--- src/rtl/multicycle_ctrl.sv ---
// Multicycle MIPS control FSM: FETCH/DECODE/EXEC/MEM/WB sequencing,
// memory ready handshake with timeout, SYSCALL halt, debug counters.
//
// Ports:
//   clk, rst_n           clock, async active-low reset
//   op, func             IR[31:26], IR[5:0]
//   mem_ready            memory completes access this cycle
//   resume               pulse, leaves HALT
//   ir_write, pc_write   register enables
//   iord                 memory address select (0 PC, 1 ALUOut)
//   mem_read, mem_write  memory strobes; mem_mode 01 half, 10 word
//   alu_src_a/b          ALU operand selects
//   signed_ext           immediate sign/zero extend
//   alu_op, shift_var    ALU operation, variable shift select
//   branch, pc_src       branch kind, PC source
//   reg_write, reg_dst   register file write enable, destination
//   mem_to_reg           write-back source
//   halted, bus_err      status flags
//   illegal              one-cycle pulse on undecodable instruction
//   state                current state encoding
//   cycle_cnt, instr_cnt debug counters
module multicycle_ctrl #(
   parameter int ALU_OP_W    = 4,
   parameter int CNT_W       = 32,
   parameter int MEM_TIMEOUT = 15
) (
   input  logic                clk,
   input  logic                rst_n,
   input  logic [5:0]          op,
   input  logic [5:0]          func,
   input  logic                mem_ready,
   input  logic                resume,
   output logic                ir_write,
   output logic                pc_write,
   output logic                iord,
   output logic                mem_read,
   output logic                mem_write,
   output logic [1:0]          mem_mode,
   output logic                alu_src_a,
   output logic [1:0]          alu_src_b,
   output logic                signed_ext,
   output logic [ALU_OP_W-1:0] alu_op,
   output logic                shift_var,
   output logic [1:0]          branch,
   output logic [1:0]          pc_src,
   output logic                reg_write,
   output logic [1:0]          reg_dst,
   output logic [1:0]          mem_to_reg,
   output logic                halted,
   output logic                bus_err,
   output logic                illegal,
   output logic [3:0]          state,
   output logic [CNT_W-1:0]    cycle_cnt,
   output logic [CNT_W-1:0]    instr_cnt
);

   localparam int WAIT_W = $clog2(MEM_TIMEOUT + 1);

   typedef enum logic [3:0] {
      S_FETCH    = 4'd0,
      S_DECODE   = 4'd1,
      S_EXEC_R   = 4'd2,
      S_WB_R     = 4'd3,
      S_EXEC_I   = 4'd4,
      S_WB_I     = 4'd5,
      S_MEM_ADDR = 4'd6,
      S_MEM_RD   = 4'd7,
      S_WB_MEM   = 4'd8,
      S_MEM_WR   = 4'd9,
      S_BRANCH   = 4'd10,
      S_JUMP     = 4'd11,
      S_HALT     = 4'd12,
      S_ERR      = 4'd13
   } state_e;

   localparam logic [5:0] OP_RTYPE = 6'd0;
   localparam logic [5:0] OP_J     = 6'd2;
   localparam logic [5:0] OP_JAL   = 6'd3;
   localparam logic [5:0] OP_BEQ   = 6'd4;
   localparam logic [5:0] OP_BNE   = 6'd5;
   localparam logic [5:0] OP_BGTZ  = 6'd7;
   localparam logic [5:0] OP_ADDI  = 6'd8;
   localparam logic [5:0] OP_ADDIU = 6'd9;
   localparam logic [5:0] OP_SLTI  = 6'd10;
   localparam logic [5:0] OP_SLTIU = 6'd11;
   localparam logic [5:0] OP_ANDI  = 6'd12;
   localparam logic [5:0] OP_ORI   = 6'd13;
   localparam logic [5:0] OP_LW    = 6'd35;
   localparam logic [5:0] OP_SH    = 6'd41;
   localparam logic [5:0] OP_SW    = 6'd43;

   localparam logic [5:0] F_SLL     = 6'd0;
   localparam logic [5:0] F_SRL     = 6'd2;
   localparam logic [5:0] F_SRA     = 6'd3;
   localparam logic [5:0] F_SLLV    = 6'd4;
   localparam logic [5:0] F_JR      = 6'd8;
   localparam logic [5:0] F_SYSCALL = 6'd12;
   localparam logic [5:0] F_ADD     = 6'd32;
   localparam logic [5:0] F_ADDU    = 6'd33;
   localparam logic [5:0] F_SUB     = 6'd34;
   localparam logic [5:0] F_SUBU    = 6'd35;
   localparam logic [5:0] F_AND     = 6'd36;
   localparam logic [5:0] F_OR      = 6'd37;
   localparam logic [5:0] F_NOR     = 6'd39;
   localparam logic [5:0] F_SLT     = 6'd42;
   localparam logic [5:0] F_SLTU    = 6'd43;

   localparam logic [ALU_OP_W-1:0] ALU_SLL  = ALU_OP_W'(0);
   localparam logic [ALU_OP_W-1:0] ALU_SRA  = ALU_OP_W'(1);
   localparam logic [ALU_OP_W-1:0] ALU_SRL  = ALU_OP_W'(2);
   localparam logic [ALU_OP_W-1:0] ALU_ADD  = ALU_OP_W'(5);
   localparam logic [ALU_OP_W-1:0] ALU_SUB  = ALU_OP_W'(6);
   localparam logic [ALU_OP_W-1:0] ALU_AND  = ALU_OP_W'(7);
   localparam logic [ALU_OP_W-1:0] ALU_OR   = ALU_OP_W'(8);
   localparam logic [ALU_OP_W-1:0] ALU_NOR  = ALU_OP_W'(10);
   localparam logic [ALU_OP_W-1:0] ALU_SLT  = ALU_OP_W'(11);
   localparam logic [ALU_OP_W-1:0] ALU_SLTU = ALU_OP_W'(12);
   localparam logic [ALU_OP_W-1:0] ALU_DEF  = ALU_OP_W'(13);

   state_e             state_q, state_d;
   logic [WAIT_W-1:0]  wait_q, wait_d;
   logic [CNT_W-1:0]   cycle_cnt_q, cycle_cnt_d;
   logic [CNT_W-1:0]   instr_cnt_q, instr_cnt_d;

   logic [ALU_OP_W-1:0] r_alu, i_alu;
   logic                r_ok, i_sext, is_jr, is_sys;
   logic [1:0]          br_code;
   state_e              dec_next;
   logic                dec_ill;
   logic                timeout;
   logic                ins_inc;

   // R-type function field decode
   always_comb begin
      r_alu = ALU_DEF;
      r_ok  = 1'b1;
      case (func)
         F_SLL:   r_alu = ALU_SLL;
         F_SLLV:  r_alu = ALU_SLL;
         F_SRA:   r_alu = ALU_SRA;
         F_SRL:   r_alu = ALU_SRL;
         F_ADD:   r_alu = ALU_ADD;
         F_ADDU:  r_alu = ALU_ADD;
         F_SUB:   r_alu = ALU_SUB;
         F_SUBU:  r_alu = ALU_SUB;
         F_AND:   r_alu = ALU_AND;
         F_OR:    r_alu = ALU_OR;
         F_NOR:   r_alu = ALU_NOR;
         F_SLT:   r_alu = ALU_SLT;
         F_SLTU:  r_alu = ALU_SLTU;
         default: r_ok  = 1'b0;
      endcase
   end

   // I-type ALU op and extension mode
   always_comb begin
      i_alu  = ALU_DEF;
      i_sext = 1'b0;
      case (op)
         OP_ADDI:  begin i_alu = ALU_ADD;  i_sext = 1'b1; end
         OP_ADDIU: begin i_alu = ALU_ADD;  i_sext = 1'b1; end
         OP_SLTI:  begin i_alu = ALU_SLT;  i_sext = 1'b1; end
         OP_SLTIU: i_alu = ALU_SLTU;
         OP_ANDI:  i_alu = ALU_AND;
         OP_ORI:   i_alu = ALU_OR;
         default:  i_alu = ALU_DEF;
      endcase
   end

   assign is_jr  = (op == OP_RTYPE) && (func == F_JR);
   assign is_sys = (op == OP_RTYPE) && (func == F_SYSCALL);

   always_comb begin
      br_code = 2'b00;
      case (op)
         OP_BEQ:  br_code = 2'b01;
         OP_BNE:  br_code = 2'b10;
         OP_BGTZ: br_code = 2'b11;
         default: br_code = 2'b00;
      endcase
   end

   // DECODE dispatch
   always_comb begin
      dec_next = S_FETCH;
      dec_ill  = 1'b0;
      unique case (1'b1)
         is_jr:                dec_next = S_JUMP;
         is_sys:               dec_next = S_HALT;
         (op == OP_RTYPE) && r_ok:
                               dec_next = S_EXEC_R;
         (op == OP_ADDI)  ||
         (op == OP_ADDIU) ||
         (op == OP_SLTI)  ||
         (op == OP_SLTIU) ||
         (op == OP_ANDI)  ||
         (op == OP_ORI):       dec_next = S_EXEC_I;
         (op == OP_LW) ||
         (op == OP_SW) ||
         (op == OP_SH):        dec_next = S_MEM_ADDR;
         (op == OP_BEQ) ||
         (op == OP_BNE) ||
         (op == OP_BGTZ):      dec_next = S_BRANCH;
         (op == OP_J) ||
         (op == OP_JAL):       dec_next = S_JUMP;
         default:              dec_ill  = 1'b1;
      endcase
   end

   // last permitted wait cycle: a miss here means bus error
   assign timeout = (wait_q == WAIT_W'(MEM_TIMEOUT - 1));

   always_comb begin
      state_d    = state_q;
      wait_d     = '0;
      ir_write   = 1'b0;
      pc_write   = 1'b0;
      iord       = 1'b0;
      mem_read   = 1'b0;
      mem_write  = 1'b0;
      mem_mode   = 2'b00;
      alu_src_a  = 1'b0;
      alu_src_b  = 2'd0;
      signed_ext = 1'b0;
      alu_op     = '0;
      shift_var  = 1'b0;
      branch     = 2'b00;
      pc_src     = 2'd0;
      reg_write  = 1'b0;
      reg_dst    = 2'd0;
      mem_to_reg = 2'd0;
      halted     = 1'b0;
      bus_err    = 1'b0;
      illegal    = 1'b0;
      case (state_q)
         S_FETCH: begin
            mem_read  = 1'b1;
            alu_src_b = 2'd1;
            alu_op    = ALU_ADD;
            if (mem_ready) begin
               ir_write = 1'b1;
               pc_write = 1'b1;
               state_d  = S_DECODE;
            end else if (timeout) begin
               state_d = S_ERR;
            end else begin
               wait_d = wait_q + WAIT_W'(1);
            end
         end
         S_DECODE: begin
            alu_src_b  = 2'd3;
            alu_op     = ALU_ADD;
            signed_ext = 1'b1;
            illegal    = dec_ill;
            state_d    = dec_next;
         end
         S_EXEC_R: begin
            alu_src_a = 1'b1;
            alu_op    = r_alu;
            shift_var = (func == F_SLLV);
            state_d   = S_WB_R;
         end
         S_WB_R: begin
            reg_write = 1'b1;
            reg_dst   = 2'd1;
            state_d   = S_FETCH;
         end
         S_EXEC_I: begin
            alu_src_a  = 1'b1;
            alu_src_b  = 2'd2;
            signed_ext = i_sext;
            alu_op     = i_alu;
            state_d    = S_WB_I;
         end
         S_WB_I: begin
            reg_write = 1'b1;
            state_d   = S_FETCH;
         end
         S_MEM_ADDR: begin
            alu_src_a  = 1'b1;
            alu_src_b  = 2'd2;
            signed_ext = 1'b1;
            alu_op     = ALU_ADD;
            state_d    = (op == OP_LW) ? S_MEM_RD : S_MEM_WR;
         end
         S_MEM_RD: begin
            mem_read = 1'b1;
            iord     = 1'b1;
            if (mem_ready) begin
               state_d = S_WB_MEM;
            end else if (timeout) begin
               state_d = S_ERR;
            end else begin
               wait_d = wait_q + WAIT_W'(1);
            end
         end
         S_WB_MEM: begin
            reg_write  = 1'b1;
            mem_to_reg = 2'd1;
            state_d    = S_FETCH;
         end
         S_MEM_WR: begin
            mem_write = 1'b1;
            iord      = 1'b1;
            mem_mode  = (op == OP_SH) ? 2'b01 : 2'b10;
            if (mem_ready) begin
               state_d = S_FETCH;
            end else if (timeout) begin
               state_d = S_ERR;
            end else begin
               wait_d = wait_q + WAIT_W'(1);
            end
         end
         S_BRANCH: begin
            alu_src_a = 1'b1;
            alu_op    = ALU_SUB;
            branch    = br_code;
            pc_src    = 2'd1;
            state_d   = S_FETCH;
         end
         S_JUMP: begin
            pc_write = 1'b1;
            pc_src   = is_jr ? 2'd3 : 2'd2;
            if (op == OP_JAL) begin
               reg_write  = 1'b1;
               reg_dst    = 2'd2;
               mem_to_reg = 2'd2;
            end
            state_d = S_FETCH;
         end
         S_HALT: begin
            halted = 1'b1;
            if (resume) state_d = S_FETCH;
         end
         S_ERR: begin
            bus_err = 1'b1;
         end
         default: state_d = S_FETCH;
      endcase
   end

   // SYSCALL retires on entry to HALT, so leaving HALT is not counted
   always_comb begin
      ins_inc = 1'b0;
      if (state_q == S_DECODE)
         ins_inc = (state_d == S_HALT);
      else if (state_d == S_FETCH &&
               state_q != S_FETCH &&
               state_q != S_HALT)
         ins_inc = 1'b1;
   end

   always_comb begin
      cycle_cnt_d = cycle_cnt_q;
      if (state_q != S_HALT && state_q != S_ERR)
         cycle_cnt_d = cycle_cnt_q + CNT_W'(1);
      instr_cnt_d = instr_cnt_q + CNT_W'(ins_inc);
   end

   always_ff @(posedge clk or negedge rst_n) begin
      if (!rst_n) begin
         state_q     <= S_FETCH;
         wait_q      <= '0;
         cycle_cnt_q <= '0;
         instr_cnt_q <= '0;
      end else begin
         state_q     <= state_d;
         wait_q      <= wait_d;
         cycle_cnt_q <= cycle_cnt_d;
         instr_cnt_q <= instr_cnt_d;
      end
   end

   assign state     = state_q;
   assign cycle_cnt = cycle_cnt_q;
   assign instr_cnt = instr_cnt_q;

endmodule

--- config.mk ---
export PLATFORM = ihp-sg13g2
export DESIGN_NAME = multicycle_ctrl
export DESIGN_NICKNAME = d
export VERILOG_FILES = /design/src/rtl/multicycle_ctrl.sv
export SDC_FILE = /design/constraint.sdc
export NUM_CORES = 1
export LEC_CHECK = 0
export BUFFER_PORTS_ARGS = -buffer_cell sg13g2_buf_2
export CORE_ASPECT_RATIO = 0.7
export CORE_MARGIN = 30
export CORE_UTILIZATION = 45
export CTS_BUF_LIST = sg13g2_buf_8
export CTS_CLUSTER_SIZE = 4
export DETAILED_ROUTE_END_ITERATION = 8
export HOLD_SLACK_MARGIN = 0.02
export PLACE_DENSITY = 0.7
export SKIP_LAST_GASP = 1
export SYNTH_ARGS = -nofsm -noshare
export SYNTH_HDL_FRONTEND = slang
export SYNTH_SLANG_ARGS = --single-unit
--- constraint.sdc ---
create_clock -name clk -period 2.4 [get_ports clk]
set_input_delay 0.6 -clock clk [delete_from_list [all_inputs] [get_ports clk]]
set_output_delay 0.6 -clock clk [all_outputs]
set_load 0.05 [all_outputs]
After elaboration in Yosys (flattened, before gate mapping)
Index checks and enable logic that the tools add are counted.
Word-level totals
  logic and storage cells: 132
  register bits: 72
Operators by class
  add/subtract/negate cells: 3
  equality and inequality tests: 45
  multiplexer cells: 43
  reductions and logical operators: 37
Operator list (number)
  == test 6 bit, second input constant: 12
  == test 6 x 4 -> 1 bit, second input constant: 8
  one-hot mux 4 bit (10 select lines): 1
  two-way mux 4 bit: 9
  one-hot mux 4 bit (9 select lines): 1
  adder 32 x 1 -> 32 bit: 1
  adder 32 x 1 -> 32 bit, second input constant: 1
  == test 4 bit, second input constant: 8
  == test 6 x 2 -> 1 bit, second input constant: 4
  == test 6 x 3 -> 1 bit, second input constant: 4
  one-hot mux 4 bit (6 select lines): 1
  one-hot mux 4 bit (5 select lines): 1
  OR reduction 2 bit: 9
  two-way mux 1 bit: 17
  == test 4 x 3 -> 1 bit, second input constant: 4
  one-hot mux 4 bit (4 select lines): 1
  OR reduction 13 bit: 1
  logical NOT 6 bit: 2
  one-hot mux 2 bit (2 select lines): 3
  one-hot mux 2 bit (3 select lines): 2
  OR reduction 3 bit: 4
  logical OR 1 bit: 10
  == test 4 x 2 -> 1 bit, second input constant: 2
  logical NOT 4 bit: 2
  other kinds (9): 20

Longest topological paths before layout
Gate-level depths: netlist of run 1.
  depth in word-level cells: 14
  mapped depth: 11
  mapped depth without buffers: 7

Worst setup path before layout of run 1
Ideal clock, no wire load.
  path type: register to output
  start point: reg state_q[3] (netlist: state[3])
  end point: out reg_write
  cell stages (with the launch flop): 7
  path buffers: 2
  arrival time: 2.059 ns
  setup slack: -0.259 ns
  path through: dfrbpq_1 buf_2 buf_1 nor2b_1 nand2_1 nor4_1 or2_1
On the way
  cells in the longest elaborated chain, start to end: 3
Ends and longest elaborated chain
  from (decl): line 120  | state_e state_q, state_d;
  from (signal assigned): line 367  | state_q <= state_d;
  == test 4 bit, or another cell as far along: line 235  | case (state_q)
  OR reduction 3 bit (no line)
  one-hot mux 1 bit (2 select lines) (*): line 235
  to (decl): line 46  | output logic reg_write,
Every way passes the cells marked *; elsewhere a longest branch is shown, timed or not.

Final worst setup path of run 1
  start point: in func[1]
  end point: out illegal
On the way
  cells in the longest elaborated chain, start to end: 7
Ends and longest elaborated chain
  from (decl): line 30  | input logic [5:0] func,
  == test 6 x 3 -> 1 bit, or another cell as far along: line 137  | case (func)
  OR reduction 13 bit (no line)
  two-way mux 1 bit: line 137
  logical AND 1 bit: line 190  | (op == OP_RTYPE) && r_ok:
  OR reduction 7 bit (no line) (*)
  two-way mux 1 bit (*): line 187  | unique case (1'b1)
  two-way mux 1 bit (*): line 235
  to (decl): line 51  | output logic illegal,
Marks and branches as above.

==> results of run 1 <==
-- how the worst max path moves through the flow --
stage                     cells past startpoint                 endpoint  slack, ns
after floorplan                               8                alu_op[0]       0.09
after global placement                        9  instr_cnt[26]$_DFF_PN0_       0.14
after detailed placement                      9  instr_cnt[28]$_DFF_PN0_       0.09
after CTS                                     8                  illegal       0.16
after global routing                          8                  illegal       0.03
final                                         8                  illegal       0.13
-- cells in the mapped netlist, drive strengths merged, types with 5 or more instances --
cell type	count
a21o	5
a21oi	20
a22oi	8
and2	14
and3	8
and4	5
buf	31
dfrbpq	72
inv	28
nand2	37
nand2b	14
nand3	22
nand4	15
nor2	44
nor2b	15
nor3	26
nor4	11
o21ai	19
or2	8
xnor2	36
xor2	33
-- final cells by class --
cell class	count	area, um2	area share
clock inverters	8	43.5	0.00470
clock buffers	17	401	0.0433
flip-flops and latches	72	3530	0.381
inverters	28	152	0.0164
multi-input cells	353	3860	0.416
repair buffers	149	1280	0.139
-- flip-flops by register name, summed over array words and instances (netlist names) --
register,cells
state,4
wait_q,4
cycle_cnt,32
instr_cnt,32
-- power by group through the flow --
stage          Sequential, mW  Combinational [mW]  Clock [mW]
2_1_floorplan            2.13                1.03           0
3_3_place_gp             1.93                1.62           0
3_5_place_dp             1.94                1.62           0
4_1_cts                  1.93                1.62       0.864
5_1_grt                  1.94                1.73       0.911
6_report                 1.92                1.62       0.846
-- worst max-delay path, stage by stage --
cell and delay [ns]:
buf_2 0.09, nor2b_1 0.25, nor2_1 0.11, o21ai_1 0.13
a21oi_1 0.09, o21ai_1 0.16, nor3_1 0.08, buf_2 0.15
-- kinds of logic after synthesis --
logic type	Yosys count	share of synthesized area
DFF	72	0.447
xor gates and xnor gates	69	0.127
muxes	1	0.00230
buffers and inverters	59	0.0657
AOI/OAI and AO/OA	55	0.0694
and+or+nand+nor	228	0.289
-- layout by cell type, fill, tap and decap left out, types with 7 or more instances in the layout --
| master | Yosys | final |
|---|---|---|
| a22oi_1 | 8 | 8 |
| inv_1 | 28 | 36 |
| dfrbpq_1 | 72 | 72 |
| nor3_2 | 18 | 18 |
| nand3_1 | 22 | 22 |
| nor4_2 | 6 | 7 |
| buf_1 | 9 | 37 |
| buf_2 | 10 | 112 |
| xnor2_1 | 36 | 36 |
| nor3_1 | 8 | 8 |
| nor2_1 | 40 | 40 |
| and2_1 | 14 | 14 |
| nand2b_1 | 14 | 14 |
| or2_1 | 8 | 8 |
| nand4_1 | 15 | 15 |
| a21oi_1 | 20 | 20 |
| buf_8 | 4 | 17 |
| nor2b_1 | 14 | 14 |
| xor2_1 | 33 | 33 |
| and3_1 | 8 | 8 |
| o21ai_1 | 19 | 19 |
| nand2_1 | 36 | 36 |
-- routing by layer --
metal | vias to the layer above | wire, um | track usage
Metal4 | 0 | 312 | 0
Metal1 | 1962 | - | -
Metal5 | - | 0 | 0
Metal3 | 73 | 7870 | 0.102
Metal2 | 1724 | 9240 | 0.153
-- stage by stage --
step	util	power (mW)	instances
after floorplan	-	3.16	484
after global placement	0.510	3.55	602
after detailed placement	0.510	3.56	602
after CTS	0.535	4.41	627
after global routing	0.535	4.58	627
final	0.535	4.39	627
==> flow_summary.toml, run 1 <==
[drt]
vias = 3759
dr.pass1.iters = 4
vias_per_cell = 6.00
wl_mm = 17.4
drt_iter0_markers = 149
ant_nets = 0
wl_per_cell_um = 27.8
route.detailed.drc = 0

[worst_hold_path]
hold_start = "cycle_cnt[5]$_DFFE_PN0P_"
holdPathStages = 1
hold_end = "cycle_cnt[5]$_DFFE_PN0P_"
hold_path.class = "flop to flop"

[sta]
layout_setup_ws_ns = 0.132
tightestPinTransition_ns = 0.352
hold_violations = 0
rsz0062_at_grt = "no"
period_share = 0.945
skew_ns = 0.00331
period_minus_slack_ns = 2.27
fin_tns_setup_ns = 0
drv_fanout = 1
whs_ns = 0.286
setup_violations = 0
maxSlewViolCount = 0
relSlewSlack = 0.860
fmax_mhz = 441

[cells_and_area]
antenna_cells = 0
drive_above_1_share = 0.255
n_fill_cell = 982
syn_to_final_growth_pct = 17.4
design_area_um2 = 9270
final_nets = 637

[place]
place_area_um2 = 8820
portBuffers = 111
gp_congestion = 0.549
pre_cts_slack_ns = 0.0878
dpl.hpwl_mm = 14.4

[critical_path]
r2r_end = "instr_cnt[28]$_DFF_PN0_"
timing.rr.start = "state[2]$_DFF_PN0_"
r2r.worst_path.cells = 10
startpoint = "func[1]"
arrival_ns = 1.67
rrSetupSlack_ns = 0.34
cp.required_ns = 1.80
start_kind = "input pin"
critPathKind = "input pin to primary output"
endpoint_kind = "primary output"
crit_path_max_fanout = 7

[global_routing]
grt_max_degree = 17
grt-ovfl-total = 0
grt_pass1_vias = 3852
grt_usage = 0.0621
grt_pass1_wl_mm = 26.6
antenna_found_initial = 0

[outcome]
failed_checks = "fanout limit"
outcome = "complete, but fails checks"

[clock_tree]
cts_root_buf = "buf_8"
cts_max_level = 4
tritoncts = "built"
cts-buffers-inserted = 17
cts_resized = 0
cts_max_path_buffers = 2
clk_pin_slew_ns = 0.03
clk_latency_ns = 0.22
clkSinkCount = 72
postCtsHoldBufs = 0
postCtsSetupRepairBufs = 0

[yosys]
ys.flop_type = "dfrbpq_1"
ys_ff_latch = 72
yosysTopAreaCell = "dfrbpq_1"
synth_cell_types = 34
synth_area_leaders = "dfrbpq_1 (45%), xnor2_1 (6.6%), xor2_1 (6.1%)"
yosysTopAreaCellShare = 0.447
syn_area_um2 = 7890
syn_avg_cell_area_um2 = 16.3
synth-seq-area-share = 0.447
yosys_warnings = 1
synthCells = 484
syn_nets = 500

[power_and_ir_drop]
p_per_area_nw_per_um2 = 474
seq_power_share = 0.438
p_int_mw = 2.83
clock_power_share = 0.193
p_sw_frac = 0.355
p_comb_frac = 0.370
switchingPower_mw = 1.56
p_leak_nw = 551
vdd_drop_max_v = 0.00553

[die]
core-area_um2 = 17300
start_util = 0.456
die_area_um2 = 37300
placementRows = 29
ios = 112
die_x_um = 218
tapCellCount = 0
die_h_um = 171

[run]
max-cap-violations = 0
(Power assumes the default switching activity.)
==> inputs of run 2 (changes only) <==
Settings changed: SETUP_SLACK_MARGIN from default to 0.2, SLEW_MARGIN from default to 20.
==> flow_summary.toml, run 2 (synthesized netlist as in run 1, its figures left out) <==
[die]
die_h_um = 171
die_x_um = 218
core-area_um2 = 17300
start_util = 0.456
placementRows = 29
ios = 112
die_area_um2 = 37300
tapCellCount = 0

[outcome]
failed_checks = "fanout limit"
outcome = "complete, but fails checks"

[clock_tree]
postCtsHoldBufs = 0
cts_max_path_buffers = 2
tritoncts = "built"
cts-buffers-inserted = 17
cts_max_level = 4
clk_pin_slew_ns = 0.03
cts_root_buf = "buf_8"
clk_latency_ns = 0.23
clkSinkCount = 72

[cells_and_area]
most-common-layout-cells = "buf_2 (113), dfrbpq_1 (71), inv_1 (43), nor2_1 (40)"
syn_to_final_growth_pct = 19.6
design_area_um2 = 9440
antenna_cells = 0
fin_util = 0.546
layout_commonest_cell = "buf_2"
final_nets = 642
drive_above_1_share = 0.272
fin_cells = 639

[drt]
vias_per_cell = 5.97
wl_per_cell_um = 27.6
vias = 3814
route.detailed.drc = 0
ant_nets = 0
dr.pass1.iters = 4
wl_mm = 17.6
drt_iter0_markers = 241

[power_and_ir_drop]
p_int_mw = 2.90
clock_power_share = 0.194
power_mw = 4.48
p_sw_frac = 0.352
p_comb_frac = 0.375
p_per_area_nw_per_um2 = 474
seq_power_share = 0.431
vdd_drop_max_v = 0.00723
switchingPower_mw = 1.58
p_leak_nw = 545

[critical_path]
crit_buf_inv = 3
critPathTopFamily = "compound AO/OA/AOI/OAI gates"
critical_path.cell_chain = "buf_4 > nor2b_2 > buf_1 > o21ai_1 > o21ai_1 > a21oi_1 > o21ai_1 > nor3_2 > buf_8"
critPathKind = "input pin to primary output"
cp_common_cell = "o21ai_1"
r2r.worst_path.cells = 11
endpoint_kind = "primary output"
r2r_end = "instr_cnt[1]$_DFF_PN0_"
arrival_ns = 1.54
timing.rr.start = "state[2]$_DFF_PN0_"
startpoint = "func[1]"
cp.required_ns = 1.80
slowest_delay_ns = 0.16
rrSetupSlack_ns = 0.48
crit_path_max_fanout = 7
start_kind = "input pin"
cp_slowest_cell = "nor2b_2"

[worst_hold_path]
hold_path.class = "flop to flop"
hold_end = "cycle_cnt[31]$_DFFE_PN0P_"
holdPathStages = 1
hold_start = "cycle_cnt[31]$_DFFE_PN0P_"

[global_routing]
grt_pass1_vias = 4004
antenna_found_initial = 0
grt_usage = 0.0639
grt_max_degree = 17
grt_pass1_wl_mm = 27.1
grt-ovfl-total = 0

[sta]
tightestPinTransition_ns = 0.374
maxSlewViolCount = 0
skew_ns = 0.00572
setup_violations = 0
drv_fanout = 1
rsz0062_at_grt = "yes"
period_minus_slack_ns = 2.14
relSlewSlack = 0.851
hold_violations = 0
fin_tns_setup_ns = 0
period_share = 0.890
fmax_mhz = 468

[place]
dpl.hpwl_mm = 14.5
portBuffers = 111
gp_congestion = 0.528
dp.cells = 605
place_area_um2 = 8880

[run]
max-cap-violations = 0
-- run 2: cell count changes in the layout (fill, tap and decap cells not counted), moves of 2 or more --
cell     delta
inv_1       +7
buf_4       +3
buf_8       +3
a21oi_1     -2
a21oi_2     +2
buf_1       -2
nor2b_1     -2
nor2b_2     +2
-- run 2: worst max path at each step --
stage / slack [ns] / end / cells past startpoint
detailed placement: 0.21 / alu_op[1] / 10
CTS: 0.20 / alu_op[1] / 10
global placement: 0.24 / alu_op[1] / 10
floorplan: 0.17 / alu_op[0] / 8
finish: 0.26 / illegal / 9
global route: 0.18 / alu_op[1] / 10
-- run 2: worst reg2reg max path, stage delays in order, from the launching register on --
cell and delay (ns):
dfrbpq_1 0.27, buf_1 0.20, nand2b_1 0.20, nor2_1 0.18
a22oi_1 0.15, and4_1 0.12, a22oi_1 0.14, buf_8 0.12
buf_2 0.13, buf_1 0.14, nor2_1 0.06, xor2_1 0.09
-- run 2: area by class of cell --
type | instances | area [um2]
clock buffer | 17 | 401
fill | 975 | 7870
sequential | 72 | 3530
timing repair buffer | 154 | 1390
multi-input combinational | 353 | 3890
inverter | 28 | 152
clock inverter | 15 | 81.6
-- run 2: what timing repair did --
item / in CTS / in global routing
resized for setup: 0 / 12
setup endpoints to repair: 0 / 4
setup buffers: 0 / 2
-- run 2: through the flow --
step,hold WS (ns),setup WS [ns]
floorplan,0.281,0.167
global placement,0.269,0.238
detailed placement,0.272,0.206
CTS,0.281,0.200
global route,0.293,0.181
finish,0.278,0.264
-- run 2: power groups by stage --
stage          logic, mW  registers, mW  clock network, mW
2_1_floorplan       1.04           2.13                  0
3_3_place_gp        1.64           1.94                  0
3_5_place_dp        1.65           1.95                  0
4_1_cts             1.66           1.93              0.885
5_1_grt             1.79           1.95              0.935
6_report            1.68           1.93              0.869
-- run 2: metal layers --
| metal | GRT usage | routed length (um) |
|---|---|---|
| Metal2 | 0.157 | 9350 |
| Metal3 | 0.105 | 7990 |
| Metal4 | 0 | 303 |
| Metal5 | 0 | 6 |
==> inputs of run 3 (changes only) <==
Clock period 2.4 ns to 2.1 ns, I/O delays scaled along.
==> flow_summary.toml, run 3 (synthesized netlist as in run 1, its figures left out) <==
[outcome]
outcome = "complete, but fails checks"
failed_checks = "fanout limit"

[global_routing]
grt_max_degree = 17
antenna_found_initial = 0
grt-ovfl-total = 0
grt_usage = 0.0653
grt_pass1_wl_mm = 27.9
grt_pass1_vias = 4048

[critical_path]
critical_path.cell_chain = "buf_16 > nor2b_2 > a21oi_2 > nand2_2 > o21ai_1 > o21ai_1 > a21o_1 > a221oi_1 > buf_4"
r2r.worst_path.cells = 11
cp.required_ns = 1.57
r2r_end = "instr_cnt[26]$_DFF_PN0_"
endpoint_kind = "primary output"
startpoint = "func[1]"
timing.rr.start = "state[2]$_DFF_PN0_"
crit_path_max_fanout = 6
arrival_ns = 1.41
slowest_delay_ns = 0.19
rrSetupSlack_ns = 0.33
cp_common_cell = "o21ai_1"
crit_end = "alu_op[0]"
start_kind = "input pin"
critPathKind = "input pin to primary output"
cp_slowest_cell = "buf_4"

[die]
placementRows = 29
tapCellCount = 0
die_area_um2 = 37300
start_util = 0.456
core-area_um2 = 17300
ios = 112
die_x_um = 218
die_h_um = 171

[drt]
metal2_length_mm = 9.65
wl_metal3_mm = 8.37
vias_per_cell = 5.95
route.metal4.wl_um = 317
dr.pass1.iters = 4
ant_nets = 0
vias = 3907
wl_mm = 18.3
drt_iter0_markers = 190
wl_per_cell_um = 27.9
route.detailed.drc = 0

[power_and_ir_drop]
p_per_area_nw_per_um2 = 535
p_leak_nw = 526
vdd_drop_max_v = 0.00894

[place]
portBuffers = 111
dpl.hpwl_mm = 15.0
gp_congestion = 0.534

[sta]
period_minus_slack_ns = 1.94
fin_tns_setup_ns = 0
whs_ns = 0.288
rsz0062_at_grt = "yes"
maxSlewViolCount = 0
fmax_mhz = 516
period_share = 0.923
hold_violations = 0
tightestPinTransition_ns = 0.365
drv_fanout = 1
setup_violations = 0
skew_ns = 0.00528
relSlewSlack = 0.855

[cells_and_area]
layout_commonest_cell = "buf_2"
most-common-layout-cells = "buf_2 (112), dfrbpq_1 (69), buf_1 (45), inv_1 (42), nor2_1 (37)"
final_nets = 660
syn_to_final_growth_pct = 23.7
antenna_cells = 0
n_fill_cell = 983
drive_above_1_share = 0.301
fin_util = 0.564

[clock_tree]
cts_root_buf = "buf_8"
postCtsHoldBufs = 0
clk_latency_ns = 0.23
cts_max_level = 4
cts_max_path_buffers = 2
clk_pin_slew_ns = 0.03
clkSinkCount = 72
tritoncts = "built"
cts-buffers-inserted = 17

[run]
max-cap-violations = 0

[worst_hold_path]
hold_path.class = "flop to flop"
holdPathStages = 1
## run 3: changes by cell type in the layout (fill, tap and decap cells not counted), moves of 3 or more
cell and change:
nor2b_1 -3, nor3_2 +3, nor3_1 -3, buf_8 +4, buf_1 +10, buf_4 +4
nor2_2 +3, nor2_1 -3, nor2b_2 +3
## run 3: worst min-delay path by stage
stage / from / endpoint
6_report: instr_cnt[11]$_DFF_PN0_ / instr_cnt[11]$_DFF_PN0_
5_1_grt: instr_cnt[11]$_DFF_PN0_ / instr_cnt[11]$_DFF_PN0_
4_1_cts: instr_cnt[11]$_DFF_PN0_ / instr_cnt[11]$_DFF_PN0_
3_5_place_dp: instr_cnt[11]$_DFF_PN0_ / instr_cnt[11]$_DFF_PN0_
3_3_place_gp: cycle_cnt[31]$_DFFE_PN0P_ / cycle_cnt[31]$_DFFE_PN0P_
2_1_floorplan: wait_q[0]$_DFF_PN0_ / wait_q[0]$_DFF_PN0_
## run 3: routing by layer
metal	track usage	up-vias	part of all wire
Metal5	0	-	0
Metal4	0	0	0.017
Metal3	0.108	77	0.46
Metal2	0.160	1816	0.53
Metal1	-	2014	-
## run 3: stage by stage
stage,power [mW],std cells,area [um2],setup WS (ns)
floorplan,3.66,484,8040,0.0174
CTS,5.18,652,9640,0.186
detailed placement,4.14,611,8950,-0.0114
finish,5.22,657,9770,0.162
global placement,4.12,611,8950,0.0422
global route,5.44,657,9770,0.119
## run 3: what timing repair did
item / CTS / global route
setup buffers: 9 / 5
gates resized for setup: 21 / 20
endpoints found under the setup margin: 7 / 35
pin swaps: 8 / 6
## run 3: power by group
group | switching, mW | internal (mW)
registers | 0.118 | 2.08
logic | 1.34 | 0.689
clock network | 0.387 | 0.610
## run 3: critical path: cells and delay by family
kind            cells  cell delay, ns
compound gates      5            0.48
simple gates        2            0.16
buf+inv             2            0.25
## run 3: cell type report
class | instances | area, um2 | area share
Timing Repair Buffer | 172 | 1650 | 0.169
Clock buffer | 17 | 401 | 0.0410
Sequential cell | 72 | 3530 | 0.362
Multi-Input combinational cell | 353 | 3940 | 0.404
Clock inverter | 15 | 81.6 | 0.00836
Inverter | 28 | 154 | 0.0158
